`src/rtl/sprite_attr_writer_pkg.sv`:
```
// rtl/sprite_attr_writer_pkg.sv - shared constants and types for the sprite attribute writer
package sprite_attr_writer_pkg;

  localparam logic [10:0] SPRITE_BASE = 11'h001;
  localparam int          FIFO_DEPTH  = 8;
  localparam int          NUM_SPRITES = 8;
  localparam int          NUM_REGS    = 4;
  localparam int          TABLE_WORDS = NUM_SPRITES * NUM_REGS;
  localparam int          DATA_W      = 16;
  localparam int          ENTRY_W     = 5 + DATA_W;

  localparam logic [1:0] REG_X    = 2'd0;
  localparam logic [1:0] REG_Y    = 2'd1;
  localparam logic [1:0] REG_TILE = 2'd2;
  localparam logic [1:0] REG_CTRL = 2'd3;

  typedef enum logic {
    ST_IDLE  = 1'b0,
    ST_DRAIN = 1'b1
  } drain_state_e;

  // addr is {sprite, reg}, which is also the flat table index.
  typedef struct packed {
    logic [4:0]        addr;
    logic [DATA_W-1:0] data;
  } fifo_entry_t;

  function automatic logic is_sprite_addr(input logic [15:0] addr);
    return addr[15:5] == SPRITE_BASE;
  endfunction

endpackage

```
`src/rtl/sprite_attr_writer_sync_fifo.sv`:
```
// rtl/sprite_attr_writer_sync_fifo.sv - synchronous FIFO holding sprite writes until vblank
// Show-ahead read: pop_data is the head entry whenever empty is low.
module sync_fifo
  import sprite_attr_writer_pkg::*;
#(
  parameter  int WIDTH = ENTRY_W,
  parameter  int DEPTH = FIFO_DEPTH,
  localparam int PTR_W = $clog2(DEPTH),
  localparam int CNT_W = $clog2(DEPTH + 1)
) (
  input  logic             clock,
  input  logic             reset,
  input  logic             push,
  input  logic [WIDTH-1:0] push_data,
  input  logic             pop,
  output logic [WIDTH-1:0] pop_data,
  output logic             full,
  output logic             empty,
  output logic [CNT_W-1:0] count
);

  logic [WIDTH-1:0] mem_q [DEPTH];
  logic [WIDTH-1:0] mem_d [DEPTH];
  logic [PTR_W-1:0] wr_ptr_q, wr_ptr_d;
  logic [PTR_W-1:0] rd_ptr_q, rd_ptr_d;
  logic [CNT_W-1:0] count_q, count_d;
  logic             push_ok;
  logic             pop_ok;

  function automatic logic [PTR_W-1:0] ptr_inc(input logic [PTR_W-1:0] p);
    return (p == PTR_W'(DEPTH - 1)) ? '0 : p + PTR_W'(1);
  endfunction

  assign full     = (count_q == CNT_W'(DEPTH));
  assign empty    = (count_q == '0);
  assign count    = count_q;
  assign pop_data = mem_q[rd_ptr_q];
  assign pop_ok   = pop && !empty;
  // A pop frees the head slot, so a push into a full FIFO can take it in the same cycle.
  assign push_ok  = push && (!full || pop_ok);

  always_comb begin
    mem_d    = mem_q;
    wr_ptr_d = wr_ptr_q;
    rd_ptr_d = rd_ptr_q;
    if (push_ok) begin
      mem_d[wr_ptr_q] = push_data;
      wr_ptr_d        = ptr_inc(wr_ptr_q);
    end
    if (pop_ok) begin
      rd_ptr_d = ptr_inc(rd_ptr_q);
    end
    count_d = count_q + CNT_W'(push_ok) - CNT_W'(pop_ok);
  end

  always_ff @(posedge clock) begin
    if (reset) begin
      for (int i = 0; i < DEPTH; i++) begin
        mem_q[i] <= '0;
      end
      wr_ptr_q <= '0;
      rd_ptr_q <= '0;
      count_q  <= '0;
    end else begin
      mem_q    <= mem_d;
      wr_ptr_q <= wr_ptr_d;
      rd_ptr_q <= rd_ptr_d;
      count_q  <= count_d;
    end
  end

endmodule

```
`src/rtl/sprite_attr_writer.sv`:
```
// rtl/sprite_attr_writer.sv - queues stack-machine sprite writes and applies them to the attribute table during vblank
// The table is only modified while vblank is high so the renderer never sees a half-updated sprite.
module sprite_attr_writer
  import sprite_attr_writer_pkg::*;
(
  input  logic        clock,
  input  logic        reset,
  input  logic        write,
  input  logic [15:0] wr_addr,
  input  logic [15:0] wr_data,
  input  logic        vblank,
  input  logic [2:0]  rd_sprite,
  output logic [15:0] rd_x,
  output logic [15:0] rd_y,
  output logic [15:0] rd_tile,
  output logic [15:0] rd_ctrl,
  output logic [3:0]  pending,
  output logic        full,
  output logic        overflow
);

  drain_state_e state_q, state_d;
  logic         overflow_q, overflow_d;
  logic [15:0]  attr_q [TABLE_WORDS];
  logic [15:0]  attr_d [TABLE_WORDS];
  logic [15:0]  rd_x_q, rd_x_d;
  logic [15:0]  rd_y_q, rd_y_d;
  logic [15:0]  rd_tile_q, rd_tile_d;
  logic [15:0]  rd_ctrl_q, rd_ctrl_d;

  logic         sprite_wr;
  logic         pop;
  logic         push_ok;
  logic         fifo_full;
  logic         fifo_empty;
  logic [3:0]   fifo_count;
  fifo_entry_t  head;

  assign sprite_wr = write && is_sprite_addr(wr_addr);
  assign pop       = (state_q == ST_DRAIN) && vblank && !fifo_empty;
  assign push_ok   = sprite_wr && (!fifo_full || pop);

  sync_fifo #(
    .WIDTH (ENTRY_W),
    .DEPTH (FIFO_DEPTH)
  ) u_fifo (
    .clock     (clock),
    .reset     (reset),
    .push      (sprite_wr),
    .push_data ({wr_addr[4:0], wr_data}),
    .pop       (pop),
    .pop_data  (head),
    .full      (fifo_full),
    .empty     (fifo_empty),
    .count     (fifo_count)
  );

  always_comb begin
    state_d = state_q;
    case (state_q)
      ST_IDLE: begin
        if (vblank && !fifo_empty) begin
          state_d = ST_DRAIN;
        end
      end
      ST_DRAIN: begin
        // Leave as soon as vblank ends or the pop just taken empties the queue.
        if (!vblank || fifo_empty || (pop && !push_ok && fifo_count == 4'd1)) begin
          state_d = ST_IDLE;
        end
      end
      default: state_d = ST_IDLE;
    endcase
  end

  always_comb begin
    overflow_d = overflow_q | (sprite_wr & fifo_full & ~pop);
    attr_d     = attr_q;
    if (pop) begin
      attr_d[head.addr] = head.data;
    end
    // Read from the registered table so a same-edge write is seen one cycle later.
    rd_x_d    = attr_q[{rd_sprite, REG_X}];
    rd_y_d    = attr_q[{rd_sprite, REG_Y}];
    rd_tile_d = attr_q[{rd_sprite, REG_TILE}];
    rd_ctrl_d = attr_q[{rd_sprite, REG_CTRL}];
  end

  always_ff @(posedge clock) begin
    if (reset) begin
      state_q    <= ST_IDLE;
      overflow_q <= 1'b0;
      for (int i = 0; i < TABLE_WORDS; i++) begin
        attr_q[i] <= '0;
      end
      rd_x_q    <= '0;
      rd_y_q    <= '0;
      rd_tile_q <= '0;
      rd_ctrl_q <= '0;
    end else begin
      state_q    <= state_d;
      overflow_q <= overflow_d;
      attr_q     <= attr_d;
      rd_x_q     <= rd_x_d;
      rd_y_q     <= rd_y_d;
      rd_tile_q  <= rd_tile_d;
      rd_ctrl_q  <= rd_ctrl_d;
    end
  end

  assign rd_x     = rd_x_q;
  assign rd_y     = rd_y_q;
  assign rd_tile  = rd_tile_q;
  assign rd_ctrl  = rd_ctrl_q;
  assign pending  = fifo_count;
  assign full     = fifo_full;
  assign overflow = overflow_q;

endmodule

```
`config.mk`:
```
export PLATFORM = ihp-sg13g2
export DESIGN_NAME = sprite_attr_writer
export DESIGN_NICKNAME = d
export VERILOG_FILES = /design/src/rtl/sprite_attr_writer_pkg.sv /design/src/rtl/sprite_attr_writer_sync_fifo.sv /design/src/rtl/sprite_attr_writer.sv
export SDC_FILE = /design/constraint.sdc
export NUM_CORES = 1
export LEC_CHECK = 0
export BUFFER_PORTS_ARGS = -buffer_cell sg13g2_buf_4
export CORE_UTILIZATION = 62
export CTS_CLUSTER_SIZE = 4
export DETAILED_ROUTE_END_ITERATION = 10
export PLACE_DENSITY = 0.89
export SYNTH_ARGS = -nofsm -noshare
export SYNTH_HDL_FRONTEND = slang
export SYNTH_SLANG_ARGS = --single-unit
```
`constraint.sdc`:
```
create_clock -name clock -period 2.05 [get_ports clock]
set_input_delay 0.205 -clock clock [delete_from_list [all_inputs] [get_ports clock]]
set_output_delay 0.205 -clock clock [all_outputs]
set_load 0.01 [all_outputs]
```
==> results.toml, run 1 <==
[critical_path]
slowest_stage = "nand4_1"
required_ns = 2.34
crit_path_start_kind = "flip-flop"
critPathBufInv = 6
end_kind = "flip-flop"
crit_chain = "buf_2 -> buf_4 -> mux4_1 -> buf_1 -> nand3_1 -> buf_1 -> a21oi_2 -> nand4_1 -> buf_4 -> buf_1 -> mux2_1"
cpLargestDelayFamily = "buffers and inverters"
crit_path_frequent_cell = "buf_1"
path_class = "reg -> reg"
worstPathArrival_ns = 2.42
cp_max_fo = 8
critPathMaxStageDelay_ns = 0.24

[logic_synthesis]
synth-seq-area-share_pct = 53.2
ys_ff_latch = 756
synth_ff_type = "dfrbpq_1"
synth_common_cells = "dfrbpq_1 (756), nor2b_1 (621), mux2_1 (605)"
yosys-top-cells-area = "dfrbpq_1 (53%), mux2_1 (16%), mux4_1 (9.1%), nor2b_1 (8.1%), nand2_1 (2.8%)"
synth_area_per_cell_sq_um = 22.2
synth_most_common_cell = "dfrbpq_1"
yosysWarningCount = 1
synth_top_area_share_pct = 53.2
yosysTopAreaCell = "dfrbpq_1"
synth_cells = 3144
synth_area_sq_mm = 0.0697
ys_types = 33

[layout]
fin_util_pct = 79.7
diodes = 0
drive_gt1_share_pct = 12.8
fin_area_sq_mm = 0.0887
fillCellCount = 3226
fin_nets = 4465
areaGrowthSynthToFinish_pct = 27.4

[sta]
slew_viol_final = 0
fmax_mhz = 470
setup_viol = 46
hold_viol = 0
worst_pin_slew_ns = 0.527
rsz0062_at_grt = "true"
fin_skew_ns = 0.0255
relSlewSlack_pct = 79.0
hold_slack_ns = 0.195
fin_crit_sh_pct = 104
setup_slack_ns = -0.0793
final.min_clock_period_ns = 2.13
drv_fanout = 1

[cts]
clkTransAtPathRegs_ns = 0.02
htree_levels = 5
cts_max_path_buffers = 4
clock-sinks = 756
worstSkewPairLatency_ns = 0.42
numCtsBuffers = 238
cts_root_buf = "buf_16"
cts_tree = "built"

[route]
routed_via_density = 7.05
drtAntennaViolNets = 0
wl_metal4_mm = 23.5
drc = 0
drt-metal2-wl_mm = 95.1
routed_wl_mm = 186
wl_metal3_mm = 67.6
num_vias = 31200
firstDrtPassIters = 5
wl_per_cell_um = 42.1
drtIter0Drc = 2916

[die]
rows = 88
die_h_um = 370
taps = 0
ios = 109
dieArea_sq_mm = 0.137
chipWidth_um = 370
coreArea_sq_mm = 0.111
start_util_pct = 62.6

[outcome]
status = "complete, but fails checks"
violations = "max-fanout violations, negative setup slack"

[grt]
track_usage_pct = 16.1
first_global_vias = 30300
grt_max_degree = 17
antenna_found_initial = 1
gr-total-overflow = 0
grt_pass1_wl_mm = 254

[power_and_ir_drop]
power.density_mw_per_mm2 = 504
ir_drop_uv = 7230
leakagePower_nw = 2310

[placement]
routabilityCongestion = 0.487
portBuffers = 108
dpl.hpwl_mm = 92.6
dpl_cell_area_sq_mm = 0.0769

[min_path]
min_path_type = "in -> reg"

[job]
max_cap_viol_count = 0
flip-flops by register name, indices dropped and copies added, names as in the netlist:
name / count
attr_q: 512
overflow: 1
rd_ctrl: 16
rd_tile: 16
rd_x: 16
rd_y: 16
state_q: 1
u_fifo.count: 4
u_fifo.mem_q: 168
u_fifo.rd_ptr_q: 3
u_fifo.wr_ptr_q: 3
metrics by stage:
stage | setup WS (ns) | std cells | power, mW | TNS, ns
2_1_floorplan | 0.527 | 3899 | 20.8 | 0
3_3_place_gp | -0.00792 | 4124 | 21.0 | -0.0384
3_5_place_dp | -0.147 | 4125 | 21.0 | -9.53
4_1_cts | 0.0000486 | 4407 | 44.2 | 0
5_1_grt | -0.0537 | 4427 | 45.3 | -0.752
6_report | -0.0793 | 4427 | 44.7 | -1.18
cell usage in the layout (no fill, tap or decap), drive strengths merged:
cell | Yosys | routed
buf | 362 | 867
dfrbpq | 756 | 756
tiehi | 1 | 756
nor2b | 621 | 621
mux2 | 605 | 605
nand2 | 274 | 274
a21oi | 171 | 171
mux4 | 166 | 166
nand2b | 70 | 70
nand4 | 35 | 35
dlygate4sd3 | 0 | 23
nor3 | 11 | 11
nor2 | 11 | 11
and4 | 11 | 11
inv | 10 | 10
nand3 | 8 | 8
nor4 | 7 | 7
xnor2 | 6 | 6
and2 | 5 | 5
and3 | 5 | 5
o21ai | 3 | 3
or4 | 3 | 3
nand3b | 2 | 2
or2 | 1 | 1
cell type report:
class	instances	area, sq um	area share (%)
flip-flops and latches	756	37000	41.7
tie cells	756	5490	6.18
clock buffers	241	10900	12.3
repair buffers	649	6880	7.75
inverters	10	56.2	0.0634
multi-input cells	2015	28300	31.9
metal layers:
metal | GRT usage (%) | up-vias | part of all wire [%]
Metal1 | - | 13400 | -
Metal4 | 2.80 | 30 | 13
Metal3 | 20.8 | 2374 | 36
Metal5 | 0.0348 | - | 0.15
Metal2 | 43.4 | 15400 | 51
what timing repair did:
item,4_1_cts,5_1_grt
hold endpoints to repair,84,0
resized for setup,14,34
hold buffers,23,0
pin swaps,8,12
setup buffers,18,22
setup endpoints to repair,427,324
worst min-delay path, stage by stage:
cell	delay, ns
buf_4	0.08
buf_1	0.14
nand2_1	0.07
a21oi_1	0.07
path summary, 6_finish.rpt:
check	depth (start not counted)	end	from	slack [ns]
setup / recovery	11	attr_q[77]	u_fifo.rd_ptr_q[1]	-0.08
setup reg to reg	11	attr_q[77]	u_fifo.rd_ptr_q[1]	-0.08
hold reg to reg	2	u_fifo.mem_q[159]	u_fifo.mem_q[159]	0.29
hold / removal	4	rd_ctrl[12]	rd_sprite[1]	0.20
report_power, final:
part | switching (mW) | internal (mW) | total, mW
clock | 6.67 | 17.0 | 23.7
sequential | 0.0000469 | 20.0 | 20.0
combinational | 0.613 | 0.415 | 1.03
cell families after synthesis:
| kind of cell | after synthesis | synth area share [%] |
|---|---|---|
| DFF | 756 | 53.2 |
| buffers and inverters | 372 | 6.17 |
| other | 1 | 0.0104 |
| muxes | 771 | 24.8 |
| xor gates and xnor gates | 6 | 0.125 |
| AOI/OAI and AO/OA | 174 | 2.27 |
| and+or+nand+nor | 1064 | 13.4 |
Note: power is estimated with default switching activity, not from simulation.
==> run 2, diff against run 1 <==
--- a/config.mk
+++ b/config.mk
@@ -5,7 +5,7 @@
 export SDC_FILE = /design/constraint.sdc
 export NUM_CORES = 1
 export LEC_CHECK = 0
-export BUFFER_PORTS_ARGS = -buffer_cell sg13g2_buf_4
+export BUFFER_PORTS_ARGS = -buffer_cell sg13g2_buf_2
 export CORE_UTILIZATION = 62
 export CTS_CLUSTER_SIZE = 4
 export DETAILED_ROUTE_END_ITERATION = 10
==> results.toml, run 2 (same netlist as run 1, synthesis figures left out) <==
[sta]
worst_pin_slew_ns = 0.490
setup_slack_ns = -0.0617
final.min_clock_period_ns = 2.11
drv_fanout = 1
relSlewSlack_pct = 80.5
setup_viol = 52
fin_crit_sh_pct = 103
slew_viol_final = 0
hold_viol = 0
fin_skew_ns = 0.0300
fmax_mhz = 474

[critical_path]
critPathMaxStageDelay_ns = 0.28
required_ns = 2.33
crit_path_start_kind = "flip-flop"
worstPathArrival_ns = 2.39
end_kind = "flip-flop"
path_class = "reg -> reg"
crit_chain = "buf_1 -> buf_2 -> nand3b_1 -> o21ai_1 -> buf_4 -> buf_1 -> and4_2 -> buf_2 -> buf_8 -> mux2_1"
slowest_stage = "dfrbpq_1"
cp_max_fo = 8
cpLargestDelayFamily = "buffers and inverters"
critPathBufInv = 6

[route]
drtIter0Drc = 3052
routed_wl_mm = 185
wl_per_cell_um = 41.8
routed_via_density = 7.11
drtAntennaViolNets = 0
drc = 0
firstDrtPassIters = 7
num_vias = 31500

[placement]
routabilityCongestion = 0.484
portBuffers = 108
dp_worst_setup_slack_ns = -0.113
dpl.hpwl_mm = 93.4

[job]
max_cap_viol_count = 0

[grt]
grt_max_degree = 17
track_usage_pct = 16.3
antenna_found_initial = 0
gr-total-overflow = 0
grt_pass1_wl_mm = 257
first_global_vias = 30400

[die]
coreArea_sq_mm = 0.111
dieArea_sq_mm = 0.137
taps = 0
chipWidth_um = 370
ios = 109
rows = 88
die_h_um = 370
start_util_pct = 62.6

[layout]
fillCellCount = 3236
diodes = 0
layout.area.seq_sq_mm = 0.0370
fin_nets = 4467
largest_registers = "attr_q x512, u_fifo.mem_q x168"
areaGrowthSynthToFinish_pct = 26.8
top_register = "attr_q"
drive_gt1_share_pct = 12.6
largest_reg_flops = 512
mostFrequentLayoutCells = "tiehi (756), dfrbpq_1 (755), nor2b_1 (620)"
mostFrequentLayoutCell = "tiehi"
multi_input_area_sq_mm = 0.0283

[cts]
htree_levels = 5
numCtsBuffers = 238
clock-sinks = 756
cts_tree = "built"
clkTransAtPathRegs_ns = 0.02
worstSkewPairLatency_ns = 0.42
cts_root_buf = "buf_16"
cts_max_path_buffers = 4

[min_path]
min_path_type = "in -> reg"

[power_and_ir_drop]
ir_drop_uv = 8730
power.density_mw_per_mm2 = 507
leakagePower_nw = 2340
totalPowerFinal_mw = 44.7

[outcome]
violations = "max-fanout violations, negative setup slack"
status = "complete, but fails checks"
-- run 2: changes by cell type in the layout (fill, tap and decap cells not counted), sizes merged --
cell	previous run	this run
buf	867	869
-- run 2: layer usage --
metal	global-route usage (%)	up-vias	part of all wire, %	wire (um)
Metal1	-	13400	-	-
Metal2	43.5	15500	50	93400
Metal3	21.5	2551	37	68100
Metal4	2.63	51	12	23100
Metal5	0.00746	-	0.22	415
-- run 2: final timing paths --
check / startpoint / end / slack (ns) / cells past startpoint
hold / removal: reset / u_fifo.mem_q[157] / 0.20 / 3
hold reg to reg: u_fifo.mem_q[147] / u_fifo.mem_q[147] / 0.29 / 2
setup reg to reg: u_fifo.rd_ptr_q[2] / attr_q[180] / -0.06 / 10
setup / recovery: u_fifo.rd_ptr_q[2] / attr_q[180] / -0.06 / 10
-- run 2: layout make-up --
class                   count  share of cell area (%)
flip-flops and latches    756                    41.9
multi-input cells        2015                    32.1
clock buffers             241                    12.4
repair buffers            651                    7.31
tie cells                 756                    6.21
inverters                  10                  0.0637
-- run 2: tightest hold or removal path, delay by kind of cell --
| family | cells | cell delay, ns |
|---|---|---|
| buffers and inverters | 2 | 0.31 |
| AO/OA/AOI/OAI | 1 | 0.06 |
-- run 2: timing repair --
| action | in CTS | in global routing |
|---|---|---|
| endpoints found under the setup margin | 228 | 286 |
| endpoints found under the hold margin | 72 | 1 |
| resized for setup | 8 | 20 |
| setup buffers | 14 | 15 |
| pin swaps | 6 | 7 |
| hold buffers | 22 | 1 |
-- run 2: report_power, final --
group	internal (mW)	total (mW)	switching [mW]
logic	0.400	1.00	0.601
clock network	17.0	23.7	6.69
registers	20.0	20.0	0.0000448
total	37.4	44.7	7.29
-- run 2: through the flow --
stage | std cells | TNS, ns | util, % | hold WS, ns | area (sq um)
3_3_place_gp | 4136 | -0.453 | 68.8 | 0.272 | 76600
4_1_cts | 4413 | 0 | 79.1 | 0.00259 | 88100
6_report | 4429 | -1.09 | 79.3 | 0.202 | 88300
3_5_place_dp | 4136 | -2.02 | 68.8 | 0.281 | 76600
5_1_grt | 4429 | -0.789 | 79.3 | 0.148 | 88300
2_1_floorplan | 3899 | 0 | - | 0.273 | 75100
==> run 3, diff against run 2 <==
--- a/config.mk
+++ b/config.mk
@@ -5,7 +5,7 @@
 export SDC_FILE = /design/constraint.sdc
 export NUM_CORES = 1
 export LEC_CHECK = 0
-export BUFFER_PORTS_ARGS = -buffer_cell sg13g2_buf_2
+export BUFFER_PORTS_ARGS = -buffer_cell sg13g2_buf_1
 export CORE_UTILIZATION = 62
 export CTS_CLUSTER_SIZE = 4
 export DETAILED_ROUTE_END_ITERATION = 10
==> results.toml, run 3 (same netlist as run 1, synthesis figures left out) <==
[sta]
fin_crit_sh_pct = 103
fin_setup_tns_ns = -0.336
setup_slack_ns = -0.0542
setup_viol = 17
worst_pin_slew_ns = 0.513
final.min_clock_period_ns = 2.10
drv_fanout = 1
relSlewSlack_pct = 79.5
fin_skew_ns = 0.0171
hold_viol = 0
slew_viol_final = 0
fmax_mhz = 475

[min_path]
holdCritStartpoint = "wr_data[1]"
min_path_type = "in -> reg"

[die]
taps = 0
start_util_pct = 62.6
dieArea_sq_mm = 0.137
chipWidth_um = 370
coreArea_sq_mm = 0.111
rows = 88
ios = 109
die_h_um = 370

[power_and_ir_drop]
leakagePower_nw = 2350
ir_drop_uv = 7260
p_int_mw = 37.4
seqPwrFrac_pct = 44.9
clkPwrFrac_pct = 53.0
pwr-share-comb_pct = 2.2
power.switching_mw = 7.18
power.density_mw_per_mm2 = 508
sw_frac_of_total_pct = 16.1

[grt]
grt_max_degree = 17
antenna_found_initial = 0
grt_busiest_layer = "Metal2"
grt_pass1_wl_mm = 249
grt_use_metal3_pct = 20.9
first_global_vias = 29900
grt_use_metal4_pct = 2.43
use_metal2_pct = 42.1
track_usage_pct = 15.8
gr-total-overflow = 0

[critical_path]
crit_start = "u_fifo.rd_ptr_q[0]"
crit_path_start_kind = "flip-flop"
end_kind = "flip-flop"
cp_max_fo = 7
path_class = "reg -> reg"
worstPathArrival_ns = 2.39
r2r_start = "u_fifo.rd_ptr_q[0]"
required_ns = 2.33

[outcome]
status = "complete, but fails checks"
violations = "max-fanout violations, negative setup slack"

[cts]
htree_levels = 5
cts_root_buf = "buf_16"
clkTransAtPathRegs_ns = 0.02
numCtsBuffers = 238
clock-sinks = 756
worstSkewPairLatency_ns = 0.42
cts_max_path_buffers = 4
cts_tree = "built"

[route]
drtIter0Drc = 2606
firstDrtPassIters = 5
routed_wl_mm = 173
drtAntennaViolNets = 0
wl_per_cell_um = 39.1
routed_via_density = 6.85
num_vias = 30200
drc = 0

[layout]
mostFrequentLayoutCells = "dfrbpq_1 (756), tiehi (756), nor2b_1 (619)"
largest_registers = "attr_q x512, u_fifo.mem_q x168"
fillCellCount = 3285
top_register = "attr_q"
drive_gt1_share_pct = 10.3
areaGrowthSynthToFinish_pct = 26.1
fin_nets = 4451
diodes = 0
fin_area_sq_mm = 0.0878
largest_reg_flops = 512

[placement]
portBuffers = 108
dpl_cell_area_sq_mm = 0.0764
routabilityCongestion = 0.488
dp_worst_setup_slack_ns = -0.0719
dpl.hpwl_mm = 94.4

[job]
max_cap_viol_count = 0
==> run 3: cell types whose count changed in the layout (fill, tap and decap cells not counted), sizes merged <==
cell	before	now
dlygate4sd3	23	12
buf	869	864
==> run 3: final timing paths <==
| kind | endpoint | slack [ns] | cells after the start |
|---|---|---|---|
| worst max-delay path | attr_q[468] | -0.05 | 9 |
| worst min-delay path | u_fifo.mem_q[85] | 0.05 | 3 |
| worst min register to register | overflow | 0.28 | 2 |
| worst max register to register | attr_q[468] | -0.05 | 9 |
==> run 3: cell type report <==
type                    instances  area (sq um)  area share [%]
clock buffers                 241         10900            12.4
repair buffers                635          5990            6.82
tie cells                     756          5490            6.25
flip-flops and latches        756         37000            42.2
multi-input cells            2015         28300            32.3
inverters                      10          56.2          0.0640
==> run 3: power groups by stage <==
stage	Clock (mW)	Sequential (mW)	Combinational, mW
6_report	23.6	20.0	0.972
5_1_grt	24.2	20.0	1.03
4_1_cts	23.4	20.0	0.874
3_5_place_dp	0	20.1	0.839
3_3_place_gp	0	20.1	0.829
2_1_floorplan	0	20.1	0.655
==> run 3: repair_timing <==
action,in CTS,in global routing
hold buffers,12,0
cloned,0,0
pin swaps,7,3
endpoints found under the setup margin,202,224
setup buffers,13,14
gates resized for setup,9,16
endpoints found under the hold margin,36,0
==> run 3: through the flow <==
stage                     hold slack, ns  total power, mW  utilization [%]  cells
final                             0.0496             44.6             78.9   4413
after CTS                        0.00641             44.3             78.8   4399
after detailed placement           0.283             21.0             68.6   4133
after floorplan                    0.273             20.8                -   3899
after global placement             0.270             21.0             68.6   4133
after global routing             0.00470             45.2             78.9   4413
==> run 3: critical path: stages, from the launching register on <==
cell	delay, ns
dfrbpq_1	0.24
buf_8	0.13
mux4_1	0.28
buf_1	0.10
nor3_1	0.21
or2_2	0.22
buf_1	0.14
and4_2	0.27
buf_2	0.18
mux2_1	0.21
==> run 3: per-layer routing <==
layer   routed length, um  part of all wire (%)
Metal4              18600                    11
Metal5                283                  0.16
Metal3              63900                    37
Metal2              89800                    52
